### src/rtl/alu_shl_result_buffer.sv
// alu_shl_result_buffer
//   Sits after the N-bit shift-left ALU. Each accepted transaction (a, b, r)
//   is checked against a reference shift. The captured r and its status flags
//   are queued in a small FIFO that is drained by a valid/ready consumer.
//   A saturating counter tracks how many accepted results were wrong.
//
// Ports
//   clk, rst          rising-edge clock, synchronous active-high reset
//   in_valid/in_ready upstream handshake; in_ready depends on occupancy only
//   a, b, r           operand, shift amount (b[1:0] used), shifter result
//   out_valid/out_ready  consumer handshake for the head entry
//   out_r, out_zero, out_lost, out_err  head entry; all 0 while empty
//   count             occupancy, 0..DEPTH
//   err_cnt           saturating count of accepted mismatches
module alu_shl_result_buffer #(
   parameter int WIDTH = 3,
   parameter int DEPTH = 4,
   parameter int ERRW  = 8
) (
   input  logic                     clk,
   input  logic                     rst,
   input  logic                     in_valid,
   output logic                     in_ready,
   input  logic [WIDTH-1:0]         a,
   input  logic [WIDTH-1:0]         b,
   input  logic [WIDTH-1:0]         r,
   output logic                     out_valid,
   input  logic                     out_ready,
   output logic [WIDTH-1:0]         out_r,
   output logic                     out_zero,
   output logic                     out_lost,
   output logic                     out_err,
   output logic [$clog2(DEPTH):0]   count,
   output logic [ERRW-1:0]          err_cnt
);

   localparam int PW = $clog2(DEPTH);
   localparam int CW = PW + 1;

   // ------------------------------------------------------------------
   // Reference shift and flags, evaluated on the incoming transaction.
   // a is widened by 3 bits so the bits shifted past WIDTH land in the top
   // field; OR-ing that field is exactly "some 1 bit was discarded". With a
   // 2-bit shift amount this also covers sh >= WIDTH (expected = 0, lost = |a).
   // ------------------------------------------------------------------
   logic [1:0]        sh;
   logic [WIDTH+2:0]  ext;
   logic [WIDTH-1:0]  expected;
   logic              in_zero, in_lost, in_err;
   logic              unused_b;

   assign sh       = b[1:0];
   assign ext      = {3'b000, a} << sh;
   assign expected = ext[WIDTH-1:0];
   assign in_lost  = |ext[WIDTH+2:WIDTH];
   assign in_zero  = (r == '0);
   assign in_err   = (r != expected);
   assign unused_b = ^b;

   // ------------------------------------------------------------------
   // FIFO control
   // ------------------------------------------------------------------
   logic [PW-1:0] wr_ptr, rd_ptr;
   logic          push, pop;

   // Full never accepts, even when the head is popping this cycle.
   assign in_ready  = (count < CW'(DEPTH));
   assign out_valid = (count != '0);
   assign push      = in_valid && in_ready;
   assign pop       = out_valid && out_ready;

   always_ff @(posedge clk) begin
      if (rst) begin
         wr_ptr  <= '0;
         rd_ptr  <= '0;
         count   <= '0;
         err_cnt <= '0;
      end else begin
         if (push) wr_ptr <= wr_ptr + PW'(1);
         if (pop)  rd_ptr <= rd_ptr + PW'(1);
         case ({push, pop})
            2'b10:   count <= count + CW'(1);
            2'b01:   count <= count - CW'(1);
            default: count <= count;
         endcase
         if (push && in_err && (err_cnt != '1))
            err_cnt <= err_cnt + ERRW'(1);
      end
   end

   // ------------------------------------------------------------------
   // Storage; contents need no reset because outputs are gated by count.
   // ------------------------------------------------------------------
   logic [WIDTH-1:0] mem_r [DEPTH];
   logic [DEPTH-1:0] mem_zero, mem_lost, mem_err;

   always_ff @(posedge clk) begin
      if (push && !rst) begin
         mem_r[wr_ptr]    <= r;
         mem_zero[wr_ptr] <= in_zero;
         mem_lost[wr_ptr] <= in_lost;
         mem_err[wr_ptr]  <= in_err;
      end
   end

   assign out_r    = out_valid ? mem_r[rd_ptr]    : '0;
   assign out_zero = out_valid ? mem_zero[rd_ptr] : 1'b0;
   assign out_lost = out_valid ? mem_lost[rd_ptr] : 1'b0;
   assign out_err  = out_valid ? mem_err[rd_ptr]  : 1'b0;

endmodule

### config.mk
export PLATFORM = asap7
export DESIGN_NAME = alu_shl_result_buffer
export DESIGN_NICKNAME = d
export VERILOG_FILES = /design/src/rtl/alu_shl_result_buffer.sv
export SDC_FILE = /design/constraint.sdc
export NUM_CORES = 1
export LEC_CHECK = 0
export BUFFER_PORTS_ARGS = -buffer_cell BUFx2_ASAP7_75t_R
export CAP_MARGIN = 20
export CORE_UTILIZATION = 55
export CORNER = TC
export DETAILED_ROUTE_END_ITERATION = 10
export HOLD_SLACK_MARGIN = 12.0
export PLACE_DENSITY = 0.8
export SYNTH_ARGS = -nofsm -noshare
export SYNTH_HDL_FRONTEND = slang
export SYNTH_SLANG_ARGS = --single-unit
### constraint.sdc
# times in ps, capacitances in fF
create_clock -name clk -period 455 [get_ports clk]
set_clock_uncertainty 10 [all_clocks]
set_input_delay 22.75 -clock clk [delete_from_list [all_inputs] [get_ports clk]]
set_output_delay 22.75 -clock clk [all_outputs]
set_load 2 [all_outputs]
### asap7_excerpts/config.mk
# Excerpt of asap7/config.mk
# A value set with ?= is a default, which the design's own settings replace.
export DONT_USE_CELLS          = *x1p*_ASAP7* *xp*_ASAP7*
export DONT_USE_CELLS          += SDF* ICG*
export PLACE_DENSITY ?= 0.60
export MIN_ROUTING_LAYER       ?= M2
export MIN_CLK_ROUTING_LAYER   ?= M4
export MAX_ROUTING_LAYER       ?= M7
### asap7_excerpts/tech.lef
# Excerpt of asap7/lef/asap7_tech_1x_201209.lef
LAYER M2
  TYPE ROUTING ;
  DIRECTION HORIZONTAL ;
  WIDTH 0.018 ;
  PITCH 0.045 0.036 ;
END M2
LAYER M3
  TYPE ROUTING ;
  DIRECTION VERTICAL ;
  PITCH 0.036 ;
  WIDTH 0.018 ;
END M3
LAYER M4
  TYPE ROUTING ;
  DIRECTION HORIZONTAL ;
  PITCH 0.048 ;
  WIDTH 0.024 ;
END M4
LAYER M5
  TYPE ROUTING ;
  DIRECTION VERTICAL ;
  PITCH 0.048 ;
  WIDTH 0.024 ;
END M5
LAYER M6
  TYPE ROUTING ;
  DIRECTION HORIZONTAL ;
  PITCH 0.064 ;
  WIDTH 0.032 ;
END M6
LAYER M7
  TYPE ROUTING ;
  DIRECTION VERTICAL ;
  PITCH 0.064 ;
  WIDTH 0.032 ;
  TYPE ROUTING ;
  DIRECTION VERTICAL ;
END M7
# Excerpt of asap7/lef/asap7sc7p5t_28_R_1x_220121a.lef
SITE asap7sc7p5t
  CLASS CORE ;
  SIZE 0.054 BY 0.270 ;
END asap7sc7p5t
### asap7_excerpts/setRC.tcl
# Excerpt of asap7/setRC.tcl
# Resistance in kohm and capacitance in fF, per um of wire. Final timing uses extracted values instead.
set_layer_rc -layer M2 -resistance 4.62311E-02 -capacitance 1.84542E-01
set_layer_rc -layer M3 -resistance 3.63251E-02 -capacitance 1.53955E-01
set_layer_rc -layer M4 -resistance 2.03083E-02 -capacitance 1.89434E-01
set_layer_rc -layer M5 -resistance 1.93005E-02 -capacitance 1.71593E-01
set_layer_rc -layer M6 -resistance 1.18619E-02 -capacitance 1.76146E-01
set_layer_rc -layer M7 -resistance 1.25311E-02 -capacitance 1.47030E-01
set_wire_rc -signal -resistance 3.23151E-02 -capacitance 1.73323E-01
set_wire_rc -clock -resistance 5.13971E-02 -capacitance 1.44549E-01
### asap7_excerpts/cells.lib
/* Excerpt of the cell library that the flow read, with its values unchanged. It holds, for a
   selection of cell families, the type with the most instances after synthesis (run 1). Some cells
   of the worst setup path after layout (run 1) are included. Some of that path's arcs have their
   delay table, in full. Units and nominal conditions, the same in each file, are given once. Other
   cells, attributes and tables are omitted. */
/* asap7/lib/NLDM/asap7sc7p5t_OA_RVT_TT_nldm_211120.lib.gz */
library (asap7sc7p5t_OA_RVT_TT_nldm_211120) {
  delay_model : table_lookup;
  capacitive_load_unit (1,ff);
  leakage_power_unit : "1pW";
  time_unit : "1ps";
  voltage_unit : "1V";
  nom_temperature : 25;
  nom_voltage : 0.7;
  operating_conditions (PVT_0P7V_25C) {
    process : 1;
    temperature : 25;
    voltage : 0.7;
  }
  lu_table_template (delay_template_7x7_x1) {
    variable_1 : input_net_transition;
    variable_2 : total_output_net_capacitance;
  }
  cell (OA21x2_ASAP7_75t_R) {
    area : 0.10206;
    leakage_power () {
      value : 177.822;
    }
    pin (Y) {
      direction : output;
      function : "(A1 * B) + (A2 * B)";
      timing () {
        related_pin : "A1";
        timing_sense : positive_unate;
        timing_type : combinational;
        cell_fall (delay_template_7x7_x1) {
          index_1 ("5, 10, 20, 40, 80, 160, 320");
          index_2 ("1.44, 2.88, 5.76, 11.52, 23.04, 46.08, 92.16");
          values ( \
            "23.8591, 27.3456, 33.0815, 43.1277, 62.1637, 99.7438, 174.61", \
            "25.1168, 28.5936, 34.3381, 44.4101, 63.4601, 101.034, 175.903", \
            "27.6404, 31.1131, 36.8611, 46.9376, 66.0017, 103.549, 178.44", \
            "32.2388, 35.7356, 41.5246, 51.5884, 70.4543, 108.009, 182.874", \
            "39.1001, 42.8197, 48.804, 59.0562, 78.017, 115.582, 190.418", \
            "49.133, 53.105, 59.41, 69.9982, 89.3092, 126.96, 201.885", \
            "63.2581, 67.6833, 74.4906, 85.5832, 104.962, 142.539, 217.486" \
          );
        }
      }
    }
    pin (A1) {
      direction : input;
      capacitance : 0.554684;
    }
    pin (A2) {
      direction : input;
      capacitance : 0.584891;
    }
    pin (B) {
      direction : input;
      capacitance : 0.572654;
    }
  }
}
/* asap7/lib/NLDM/asap7sc7p5t_SEQ_RVT_TT_nldm_220123.lib */
library (asap7sc7p5t_SEQ_RVT_TT_nldm_220123) {
  lu_table_template (delay_template_7x7) {
    variable_1 : input_net_transition;
    variable_2 : total_output_net_capacitance;
  }
  cell (DFFHQNx1_ASAP7_75t_R) {
    area : 0.2916;
    leakage_power () {
      value : 229.737;
    }
    pin (QN) {
      direction : output;
      function : "IQN";
      timing () {
        related_pin : "CLK";
        timing_sense : non_unate;
        timing_type : rising_edge;
        cell_fall (delay_template_7x7) {
          index_1 ("5, 10, 20, 40, 80, 160, 320");
          index_2 ("0.72, 1.44, 2.88, 5.76, 11.52, 23.04, 46.08");
          values ( \
            "45.3965, 50.6291, 58.9449, 71.3712, 92.0028, 130.155, 205.035", \
            "47.1353, 52.3665, 60.6831, 73.1098, 93.7363, 131.906, 206.78", \
            "50.4067, 55.6394, 63.9543, 76.3841, 97.0178, 135.181, 210.049", \
            "56.0443, 61.2689, 69.5821, 82.014, 102.663, 140.816, 215.688", \
            "63.7522, 69.0054, 77.3232, 89.7627, 110.403, 148.556, 223.446", \
            "74.2208, 79.4393, 87.7537, 100.194, 120.85, 159.017, 233.905", \
            "88.24, 93.4425, 101.744, 114.199, 134.848, 173.039, 247.907" \
          );
        }
      }
    }
    pin (CLK) {
      direction : input;
      capacitance : 0.474736;
    }
    pin (D) {
      direction : input;
      capacitance : 0.558822;
    }
    ff (IQN,IQNN) {
      clocked_on : "CLK";
      next_state : "!D";
    }
  }
}
/* asap7/lib/NLDM/asap7sc7p5t_SIMPLE_RVT_TT_nldm_211120.lib.gz */
library (asap7sc7p5t_SIMPLE_RVT_TT_nldm_211120) {
  lu_table_template (delay_template_7x7_x1) {
    variable_1 : input_net_transition;
    variable_2 : total_output_net_capacitance;
  }
  cell (NAND2x1_ASAP7_75t_R) {
    area : 0.08748;
    leakage_power () {
      value : 91.2355;
    }
    pin (Y) {
      direction : output;
      function : "(!A) + (!B)";
    }
    pin (A) {
      direction : input;
      capacitance : 0.990183;
    }
    pin (B) {
      direction : input;
      capacitance : 0.990331;
    }
  }
  cell (OR4x2_ASAP7_75t_R) {
    area : 0.11664;
    pin (Y) {
      direction : output;
      function : "(A) + (B) + (C) + (D)";
      timing () {
        related_pin : "A";
        timing_sense : positive_unate;
        timing_type : combinational;
        cell_fall (delay_template_7x7_x1) {
          index_1 ("5, 10, 20, 40, 80, 160, 320");
          index_2 ("1.44, 2.88, 5.76, 11.52, 23.04, 46.08, 92.16");
          values ( \
            "40.6412, 45.3534, 52.7577, 64.7591, 85.4132, 123.81, 198.918", \
            "41.4652, 46.1792, 53.568, 65.5786, 86.2407, 124.598, 199.762", \
            "43.6677, 48.3726, 55.7825, 67.7893, 88.4482, 126.842, 201.977", \
            "49.2472, 53.9506, 61.3299, 73.3455, 94.0217, 132.388, 207.513", \
            "59.99, 64.7534, 72.1486, 84.2366, 104.947, 143.307, 218.463", \
            "75.6782, 80.4956, 88.0862, 100.413, 121.545, 160.346, 235.445", \
            "98.5438, 103.906, 111.966, 124.549, 145.677, 184.431, 260.203" \
          );
        }
      }
    }
    pin (A) {
      direction : input;
      capacitance : 0.594252;
    }
    pin (B) {
      direction : input;
      capacitance : 0.551577;
    }
    pin (C) {
      direction : input;
      capacitance : 0.548324;
    }
    pin (D) {
      direction : input;
      capacitance : 0.565738;
    }
  }
}
# Word-level counts from Yosys, hierarchy flattened
# Memories as Yosys holds them, arrays and structs flattened. A register that Yosys moved wholly into a read port is not among the register bits.
# Cells that the tools add are included.
dict set report totals {
  ff_bits 27
  ramBits 12
  inputBits 13
  mem_count 1
}
dict set report classes {
  addsub 5
  n_lt_le_gt_ge 4
  eq_ne 4
  shift 1
  mux 20
  reduce_logical 11
}
# name words width read_ports rd_ports_with_merged_regs write_ports line
set mem_list {}
lappend mem_list {mem_r 4 3 1 1 1 94} ;# logic [WIDTH-1:0] mem_r [DEPTH];
# cell count
set ops {}
lappend ops {{$bwmux 4} 3}
lappend ops {{$mux 1} 9}
lappend ops {{$add 8x1->8 const B} 1}
lappend ops {{$ne 8x8->1 const B} 1}
lappend ops {{$bmux 1 s2} 3}
lappend ops {{$logic_and 1x1->1} 6}
lappend ops {{$lt 2x3->1 const B} 2}
lappend ops {{$pmux 3 s2} 1}
lappend ops {{$shl 3x2->6} 1}
lappend ops {{$add 2x1->2 const B} 2}
lappend ops {{$mux 2} 2}
lappend ops {{$add 3x1->3 const B} 1}
lappend ops {{$logic_not 3->1} 1}
lappend ops {{$lt 3x3->1 const B} 1}
lappend ops {{$mux 3} 1}
lappend ops {{$ne 3x3->1} 1}
lappend ops {{$reduce_bool 3->1} 1}
lappend ops {{$reduce_or 3->1} 1}
lappend ops {{$sub 3x1->3 const B} 1}
lappend ops {{$demux 1 s2} 1}
lappend ops {{$eq 2x1->1 const B} 1}
lappend ops {{$eq 2x2->1 const B} 1}
lappend ops {{$ge 2x1->1 const B} 1}
lappend ops {{$reduce_bool 2->1} 1}
lappend ops {{$logic_not 1->1} 1}

# Depth between registers and ports, before layout
# Gate-level depths: netlist (run 1).
dict set report logic_depth {
  word_depth 5
  mapped_depth 8
  depth_no_buf 6
}

# Worst setup path before layout (run 1)
# Ideal clock, no wire load.
dict set report synth_timing {
  path_kind {register to register}
  from {reg err_cnt[0]}
  to {reg err_cnt[4]}
  t_arrival_ps 285.3
  required_ps 438.2
  slack_ps 152.9
  stages_incl_launch_ff 9
  n_path_buf 2
  synth_period_minus_slack_ps 302.1
  cell_sequence {DFFHQNx1 BUFx6f OR4x2 OA21x2 BUFx6f OA211x2 OA21x2 OR3x1 OA211x2}
}
dict set report synth_via {
  elab_chain_len 2
  elab_cells_between_ends 3
}
# item line
set synth_rtl {}
lappend synth_rtl {{start: declaration} 34} ;# output logic [ERRW-1:0] err_cnt
lappend synth_rtl {{start signal: assignment} 87} ;# err_cnt <= err_cnt + ERRW'(1);
lappend synth_rtl {{branches (longest 2 deep; another with $add 8x1->8)} -}
# Parallel ways; which one is timed is not known.
# A chain may end at the register's enable or synchronous reset.

# Worst setup path in the final report (run 1)
# Same ends and word-level chain as after synthesis.

# The excerpt's cells in the synthesized netlist (run 1)
# lib_cell count total_area_um2
set synth_cells_by_type {}
lappend synth_cells_by_type {NAND2x1 44 3.849}
lappend synth_cells_by_type {DFFHQNx1 41 11.956}
lappend synth_cells_by_type {OA21x2 39 3.980}
lappend synth_cells_by_type {OR4x2 1 0.117}
lappend synth_cells_by_type {{types not in the excerpt (24)} 142 12.830}
lappend synth_cells_by_type {total 267 32.732}

# Worst setup path after layout (run 1), arc by arc
# Extracted parasitics: loads include the wires, and delays are computed at the effective capacitance, not at the whole load.
dict set report layout_path_start {
  path_kind {register to register}
  launch_clk_at_ps 52.1
}
# lib_cell pins edge_in_out input_wire_delay_ps input_slew_ps fanout load_fF arc_delay_ps
set layout_arcs {}
lappend layout_arcs {DFFHQNx1 {CLK -> QN} {rise -> fall} 0.0 32.5 7 5.89 80.1}
lappend layout_arcs {OR4x2 {A -> Y} {fall -> fall} 0.6 55.6 5 4.53 62.2}
lappend layout_arcs {OA21x2 {A1 -> Y} {fall -> fall} 0.5 30.1 12 6.99 40.9}
lappend layout_arcs {OA211x2 {C -> Y} {fall -> fall} 0.9 31.4 1 0.66 44.2}
lappend layout_arcs {OA21x2 {B -> Y} {fall -> fall} 0.1 12.7 1 0.62 18.0}
lappend layout_arcs {OR3x1 {B -> Y} {fall -> fall} 0.0 9.4 1 0.64 28.0}
lappend layout_arcs {OA211x2 {B -> Y} {fall -> fall} 0.1 11.2 1 0.61 34.9}
dict set report layout_capture {
  t_arrival_ps 362.6
  required_ps 498.6
  slack_ps 135.9
}

==> results of run 1 <==
## worst paths after layout
check                  start          to  cells past startpoint
hold / removal           rst  err_cnt[7]                      4
hold reg to reg   err_cnt[7]  err_cnt[7]                      1
setup / recovery  err_cnt[0]  err_cnt[4]                      6
setup reg to reg  err_cnt[0]  err_cnt[4]                      6
## routing by layer
metal | wire [microns] | GRT usage | share of wire
M2 | 234 | 0.174 | 0.43
M3 | 256 | 0.141 | 0.47
M4 | 43 | 0.0207 | 0.078
M5 | 14 | 0.0251 | 0.026
M6 | 0 | 0 | 0
M7 | 0 | 0 | 0
## area by class of cell
| type | instances | area, sq um | area share |
|---|---|---|---|
| Sequential cell | 41 | 12.0 | 0.324 |
| Inverter | 35 | 1.56 | 0.0423 |
| Clock buffer | 6 | 0.569 | 0.0154 |
| Timing Repair Buffer | 42 | 3.06 | 0.0831 |
| Tap cell | 56 | 1.63 | 0.0443 |
| Multi-Input combinational cell | 178 | 18.1 | 0.490 |
## tightest hold or removal path, cell delays in order
cell     delay [ps]
BUFx2            13
BUFx2            21
BUFx2            26
AOI21x1          10
## cells in the final DEF, fill, tap and decap left out, types with 2 or more instances in the layout
cell type	instances
INVx1	34
OA21x2	39
AOI21x1	5
BUFx2	47
AND2x2	8
OR4x1	5
AND3x1	4
AO21x2	2
DFFHQNx1	41
OA211x2	24
XNOR2x2	6
AND4x2	7
NOR2x1	6
NAND2x1	44
OAI21x1	4
AO21x1	4
OR3x1	12
OR2x2	2
## what timing repair did
action,4_1_cts,5_1_grt
resized for setup,0,0
hold buffers,12,0
hold endpoints to repair,22,0
## cells in the mapped netlist, drive strengths merged
cell type and count:
BUF 13, OAI21 4, OR5 1, OAI22 1, AND4 7, DFFHQN 41
XNOR2 6, INV 35, NOR2 6, OA211 24, OR2 3, AND3 4
NAND2 44, AO21 6, AND2 8, AOI21 5, OA21 39, OR3 13
OR4 6, AO22 1
## metrics by stage
stage / power [mW] / setup WS, ps
2_1_floorplan: 0.280 / 153
3_3_place_gp: 0.301 / 142
3_5_place_dp: 0.302 / 140
4_1_cts: 0.352 / 138
5_1_grt: 0.363 / 129
6_report: 0.351 / 136
## logic make-up after synthesis
family,Yosys count,synth area share
buf+inv,48,0.0829
simple gates,92,0.258
xor+xnor,6,0.0294
flops,41,0.365
compound gates,80,0.265
## state kept, by name, indices dropped and copies added (netlist names), named ones only
name and cells:
rd_ptr 2, mem_lost 4, wr_ptr 2, mem_err 4, count 3, mem_zero 4, err_cnt 8, mem_r 12
## power groups by stage
stage                     Sequential (mW)  Clock, mW  Combinational (mW)
after floorplan                     0.167          0               0.113
after global placement              0.171          0               0.130
after detailed placement            0.171          0               0.131
after CTS                           0.166     0.0534               0.133
after global routing                0.168     0.0559               0.139
final                               0.166     0.0528               0.132
==> results_dict.tcl, run 1 <==
set metrics [dict create \
    status "complete, no violations" \
    grt_pass1_vias 2177 \
    die_w_microns 9.71 \
    final_layout_size_suffix_gt1_frac 0.467 \
    clk_latency_ps 53 \
    netlist_instances 267 \
    crit_type "flip-flop to flip-flop" \
    vias 2346 \
    cp.arrival_ps 363 \
    path_clk_slew_ps 33 \
    internal_power_mw 0.243 \
    cts_root_buf "BUFx2" \
    numCtsBuffers 5 \
    critical_path.top_delay_family "compound AO/OA/AOI/OAI gates" \
    yosysTopAreaCell "DFFHQNx1" \
    initial_core_util 0.565 \
    seqPwrFrac 0.473 \
    grt_setup_unrepaired "false" \
    maxCapViolations 0 \
    p_per_area_nw_per_um2 9520 \
    yosysSeqAreaShare 0.365 \
    cts_setup_buffers 0 \
    ys_warn_count 1 \
    swShare 0.308 \
    timing.fmax_mhz 3130 \
    fin_area_sq_um 36.8 \
    cp.buffers_inverters 0 \
    synth.distinct_cells 28 \
    fillers 346 \
    layout.cells.non_filler 358 \
    cts_sinks 41 \
    cp-end-kind "flip-flop" \
    final_max_slew_viol_count 0 \
    final_core_util 0.636 \
    min_period_ps 319 \
    h-tree-depth 2 \
    worstSetupStartpointType "flip-flop" \
    drt-total-wl_microns 548 \
    netlist.area_leader.share 0.365 \
    setup_tns_ps 0 \
    cts_tree "built" \
    hpwlAfterDp_microns 392 \
    p_clk_frac 0.150 \
    grt_overflow 0 \
    first_pass_iters 4 \
    r2r_slack_ps 136 \
    placed_cells 340 \
    worstMarginPinSlew_ps 118 \
    crit_path_cell_trace "OR4x2 -> OA21x2 -> OA211x2 -> OA21x2 -> OR3x1 -> OA211x2" \
    drt.antenna.violating_nets 0 \
    hold_ws_ps 13.6 \
    rows 28 \
    crit_fanout 12 \
    clockBufferDepth 2 \
    fin_crit_sh 0.701 \
    nets 316 \
    setup_viol 0 \
    hold_viol 0 \
    hp-class "primary input to flip-flop" \
    grt_first_pass_wirelength_microns 938 \
    syn_area_sq_um 32.7 \
    power_frac_comb 0.377 \
    ys_seq_elements 41 \
    track_usage 0.0741 \
    cp_slowest_cell "DFFHQNx1" \
    dieArea_sq_um 94.4 \
    syn_avg_cell_area_sq_um 0.123 \
    drt_iter0_markers 47 \
    wl_per_cell_microns 1.53 \
    syn-num-nets 280 \
    die_y_microns 9.71 \
    switching_power_mw 0.108 \
    irDropWorstVdd_uv 2140 \
    coreArea_sq_um 58.0 \
    grt_max_degree 15 \
    ioPinCount 32 \
    antenna_cells 0 \
    portBuffers 30 \
    required_ps 499 \
    cp_slowest_stage_delay_ps 80 \
    synth_area_leaders "DFFHQNx1 37%, OA21x2 12%, NAND2x1 12%" \
    drc_errors 0 \
    max-slew-margin-rel 0.633 \
    layout-area-overhead-vs-synth_pct 12.6 \
    place_area_sq_um 35.4 \
    p_leak_nw 32.7 \
    gp_congestion 0.518 \
    vias_per_cell 6.55 \
]
Note: power is estimated with default switching activity, not from simulation.
==> run 2: changes to the inputs <==
--- a/config.mk
+++ b/config.mk
@@ -7,11 +7,11 @@
 export LEC_CHECK = 0
 export BUFFER_PORTS_ARGS = -buffer_cell BUFx2_ASAP7_75t_R
 export CAP_MARGIN = 20
-export CORE_UTILIZATION = 55
+export CORE_UTILIZATION = 52
 export CORNER = TC
 export DETAILED_ROUTE_END_ITERATION = 10
 export HOLD_SLACK_MARGIN = 12.0
-export PLACE_DENSITY = 0.8
+export PLACE_DENSITY = 0.79
 export SYNTH_ARGS = -nofsm -noshare
 export SYNTH_HDL_FRONTEND = slang
 export SYNTH_SLANG_ARGS = --single-unit
==> constraint.sdc (replaced) <==
# times in ps, capacitances in fF
create_clock -name clk -period 290 [get_ports clk]
set_clock_uncertainty 10 [all_clocks]
set_input_delay 14.5 -clock clk [delete_from_list [all_inputs] [get_ports clk]]
set_output_delay 14.5 -clock clk [all_outputs]
set_load 2 [all_outputs]
==> run 2 against run 1 <==
Power up 59%. Final cell count increased by 7.0%. Setup slack worse by 130 ps. Clock-buffer cell count rose by 1. Fmax up 13%. Largest cell class unchanged. Critical path depth unchanged. Clock power rose by 56%. Design area up 5.1%. Critical path type unchanged. Non-clock buffer count is 21 higher.
==> results_dict.tcl, run 2 (synthesis results as in run 1) <==
set metrics [dict create \
    die_y_microns 9.93 \
    drt_iter0_markers 48 \
    largest_reg_flops 12 \
    m3_usage 0.152 \
    largest_register "mem_r" \
    grt_pass1_vias 2188 \
    grt_first_pass_wirelength_microns 946 \
    setup_tns_ps 0 \
    min_period_ps 282 \
    gp_congestion 0.519 \
    worstMarginPinSlew_ps 107 \
    hold_ws_ps 14.5 \
    drt-total-wl_microns 576 \
    h-tree-depth 2 \
    portBuffers 30 \
    fin_crit_sh 0.972 \
    first_pass_iters 4 \
    final_max_slew_viol_count 0 \
    crit-reg2reg-launch "err_cnt[3]" \
    worstSetupStartpointType "flip-flop" \
    dieArea_sq_um 98.7 \
    nets 337 \
    cp.arrival_ps 328 \
    status "complete, no violations" \
    grt_overflow 0 \
    hpwlAfterDp_microns 411 \
    final_common_cell "BUFx2" \
    cts_tree "built" \
    final_layout_size_suffix_gt1_frac 0.511 \
    path_clk_slew_ps 38 \
    coreArea_sq_um 61.7 \
    max-slew-margin-rel 0.665 \
    ioPinCount 32 \
    setup_viol 0 \
    vias 2389 \
    wl_per_cell_microns 1.50 \
    drt.antenna.violating_nets 0 \
    grt_max_degree 15 \
    fin_ws_ps 8.25 \
    cts_sinks 41 \
    numCtsBuffers 5 \
    initial_core_util 0.530 \
    grt_setup_unrepaired "false" \
    track_usage 0.0725 \
    drc_errors 0 \
    mostFrequentLayoutCells "54 x BUFx2, 44 x NAND2x1, 39 x OA21x2, 39 x DFFHQNx1, 34 x INVx1" \
    antenna_cells 0 \
    cts_root_buf "BUFx2" \
    layout-area-overhead-vs-synth_pct 18.4 \
    p_per_area_nw_per_um2 14400 \
    rows 29 \
    worstHoldStart "r[0]" \
    crit_fanout 12 \
    maxCapViolations 0 \
    grtUsagem2 0.158 \
    final_core_util 0.628 \
    crit_type "flip-flop to flip-flop" \
    gr-usage-m4 0.0227 \
    reg.largest.list "mem_r x12, err_cnt x8" \
    hp-class "primary input to flip-flop" \
    irDropWorstVdd_uv 3390 \
    clockBufferDepth 2 \
    timing.fmax_mhz 3550 \
    clk_latency_ps 53 \
    p_leak_nw 36.1 \
    required_ps 337 \
    hold_viol 0 \
    cp-end-kind "flip-flop" \
    crit_start "err_cnt[3]" \
    vias_per_cell 6.24 \
    die_w_microns 9.93 \
    grt_busiest_layer "M2" \
    place_ws_ps 10.3 \
]
==> run 2: changes by cell type in the layout (fill, tap and decap cells not counted), sizes merged <==
| cell | previous run | this run |
|---|---|---|
| BUF | 48 | 70 |
| INV | 35 | 36 |
==> run 2: what timing repair did <==
item / CTS / global route
resized for setup: 0 / 2
hold buffers: 18 / 0
setup buffers: 0 / 1
setup endpoints to repair: 0 / 6
endpoints found under the hold margin: 27 / 0
==> run 2: critical path: stages (launching register included) <==
cell,delay [ps]
DFFHQNx1,61
OR4x2,50
OA21x2,38
OA211x2,44
OA21x2,18
OR3x1,27
OA211x2,35
==> run 2: layer usage <==
metal	vias up	routed length (microns)
M6	0	0
M5	0	15
M3	94	295
M4	22	40
M7	-	0
M2	1255	225
M1	1018	-
==> run 2: power breakdown <==
part	internal [mW]	total, mW	switching [mW]
Combinational	0.129	0.218	0.0881
Clock	0.0287	0.0825	0.0538
Sequential	0.226	0.259	0.0329
==> run 2: layout make-up <==
class	count	area, sq um
clock buffer	7	0.554
clock inverter	1	0.0729
fill	346	23.0
inverter	35	1.56
multi-input combinational	178	18.1
sequential	41	12.0
tap	58	1.69
timing repair buffer	63	4.81
==> run 2: per-stage QoR <==
stage | area [sq um] | power [mW] | cells
global placement | 36.7 | 0.479 | 356
global route | 38.7 | 0.577 | 383
CTS | 38.6 | 0.561 | 382
floorplan | 32.7 | 0.439 | 267
finish | 38.7 | 0.559 | 383
detailed placement | 36.7 | 0.481 | 356
==> run 2: final timing paths <==
check                endpoint  slack, ps  cells after the start
setup reg to reg   err_cnt[4]          8                      6
hold / removal    mem_r[3][0]         15                      4
setup / recovery   err_cnt[4]          8                      6
hold reg to reg    mem_err[3]         54                      2
==> run 3: changes to the inputs <==
==> config.mk (replaced) <==
export PLATFORM = asap7
export DESIGN_NAME = alu_shl_result_buffer
export DESIGN_NICKNAME = d
export VERILOG_FILES = /design/src/rtl/alu_shl_result_buffer.sv
export SDC_FILE = /design/constraint.sdc
export NUM_CORES = 1
export LEC_CHECK = 0
export ABC_CLOCK_PERIOD_IN_PS = 290
export CAP_MARGIN = 20
export CORE_UTILIZATION = 55
export CORNER = TC
export CTS_CLUSTER_SIZE = 25
export DETAILED_ROUTE_END_ITERATION = 10
export DONT_BUFFER_PORTS = 1
export HOLD_SLACK_MARGIN = 12.0
export PLACE_DENSITY = 0.78
export SYNTH_ARGS = -nofsm -noshare
export SYNTH_HDL_FRONTEND = slang
export SYNTH_SLANG_ARGS = --single-unit
==> run 3 against run 2 <==
Clock power barely moved. Design area down 2.0%. Sequential cell count unchanged. Sequential share of layout area increased by 0.56 points. Setup slack better by 1.3 ps. Combinational power fell by 5%. Fmax up 0.45%. Global-route usage is 0.77 points higher. Routed wire length rose by 6.9%. Hold slack gained 0.63 ps. Die area decreased by 4.4%. Non-clock buffer count is 11 lower. Critical path type unchanged. Critical endpoint is now err_cnt[7]. Largest cell class unchanged.
==> results_dict.tcl, run 3 (synthesis results as in run 1) <==
set metrics [dict create \
    largest_register "mem_r" \
    fin_ws_ps 9.53 \
    final_layout_size_suffix_gt1_frac 0.489 \
    coreArea_sq_um 58.0 \
    timing.fmax_mhz 3570 \
    power_frac_comb 0.377 \
    drt.antenna.violating_nets 0 \
    clockBufferDepth 2 \
    p_leak_nw 34.6 \
    required_ps 321 \
    cts_sinks 41 \
    hpwlAfterDp_microns 415 \
    grt_setup_unrepaired "false" \
    initial_core_util 0.565 \
    fillers 320 \
    rows 28 \
    wl_m3_microns 304 \
    min_period_ps 280 \
    cp.arrival_ps 311 \
    nets 327 \
    dr_wl_m4_microns 53 \
    grt_pass1_vias 2293 \
    hold_viol 0 \
    cts-resized-gates 0 \
    grt_max_degree 15 \
    irDropWorstVdd_uv 3830 \
    place_ws_ps 10.9 \
    portBuffers 0 \
    ioPinCount 32 \
    first_pass_iters 4 \
    die_y_microns 9.71 \
    vias_per_cell 6.62 \
    switching_power_mw 0.173 \
    h-tree-depth 2 \
    wl_m2_microns 242 \
    setup_viol 0 \
    grt_first_pass_wirelength_microns 1000 \
    crit_type "flip-flop to flip-flop" \
    p_per_area_nw_per_um2 14500 \
    worstSetupStartpointType "flip-flop" \
    cp-end-kind "flip-flop" \
    drt-total-wl_microns 616 \
    final_core_util 0.655 \
    power.total_mw 0.548 \
    maxCapViolations 0 \
    final_max_slew_viol_count 0 \
    fin_crit_sh 0.967 \
    track_usage 0.0802 \
    gp_congestion 0.525 \
    largest_reg_flops 12 \
    cts_root_buf "BUFx2" \
    status "complete, no violations" \
    worstMarginPinSlew_ps 119 \
    die_w_microns 9.71 \
    drt_iter0_markers 66 \
    p_clk_frac 0.150 \
    layout-area-overhead-vs-synth_pct 15.9 \
    final_common_cell "NAND2x1" \
    reg.largest.list "mem_r x12, err_cnt x8" \
    vias 2456 \
    grt_overflow 0 \
    swShare 0.315 \
    mostFrequentLayoutCells "44 x NAND2x1, 43 x BUFx2, 41 x DFFHQNx1" \
    internal_power_mw 0.376 \
    numCtsBuffers 5 \
    crit_fanout 3 \
    wl_per_cell_microns 1.66 \
    hp-class "primary input to flip-flop" \
    cts_tree "built" \
    dieArea_sq_um 94.4 \
    seqPwrFrac 0.473 \
    drc_errors 0 \
    path_clk_slew_ps 37 \
    clk_latency_ps 53 \
    antenna_cells 0 \
    max-slew-margin-rel 0.627 \
]
[run 3: what timing repair did]
item	in CTS	in global routing
setup buffers	0	1
setup endpoints to repair	0	4
hold endpoints to repair	41	0
hold buffers	37	0
[run 3: per-stage QoR]
| step | std cells | TNS (ps) | cell area (sq um) | hold WS (ps) |
|---|---|---|---|---|
| after floorplan | 267 | -39.9 | 32.7 | 15.3 |
| after CTS | 369 | 0 | 37.8 | 12.4 |
| after detailed placement | 324 | 0 | 34.4 | 0.332 |
| after global placement | 324 | 0 | 34.4 | -0.169 |
| after global routing | 371 | 0 | 38.0 | 12.3 |
| final | 371 | 0 | 38.0 | 15.2 |
[run 3: final timing paths]
kind	from	endpoint	slack, ps	depth (start not counted)
max	err_cnt[4]	err_cnt[7]	10	8
min	a[1]	mem_lost[2]	15	4
max reg2reg	err_cnt[4]	err_cnt[7]	10	8
min reg2reg	mem_r[3][2]	mem_r[3][2]	54	2
[run 3: power by group through the flow]
stage | logic [mW] | clock network, mW | registers [mW]
5_1_grt | 0.216 | 0.0871 | 0.262
6_report | 0.207 | 0.0824 | 0.259
2_1_floorplan | 0.177 | 0 | 0.262
3_3_place_gp | 0.187 | 0 | 0.266
4_1_cts | 0.207 | 0.0832 | 0.259
3_5_place_dp | 0.190 | 0 | 0.267
[run 3: critical path: stages (launching register included)]
cell and delay (ps):
DFFHQNx1 61, BUFx3 26, OR5x2 60, NOR2x1 15
OA211x2 27, OA21x2 24, OAI21x1 11, BUFx2 23
AOI21x1 11
[run 3: layout make-up]
| type | count | area [sq um] | share of cell area |
|---|---|---|---|
| clock buffer | 7 | 0.554 | 0.0146 |
| multi-input combinational | 179 | 18.2 | 0.479 |
| timing repair buffer | 52 | 4.01 | 0.106 |
| sequential | 41 | 12.0 | 0.315 |
| clock inverter | 1 | 0.0729 | 0.00192 |
| inverter | 35 | 1.56 | 0.0411 |
| tap | 56 | 1.63 | 0.0430 |
[run 3: metal layers]
layer / GRT usage / share of wire / vias up
M6: 0 / 0 / 0
M2: 0.176 / 0.39 / 1303
M4: 0.0240 / 0.086 / 21
M7: 0 / 0 / -
M3: 0.164 / 0.49 / 132
M1: - / - / 1000
M5: 0.0233 / 0.026 / 0
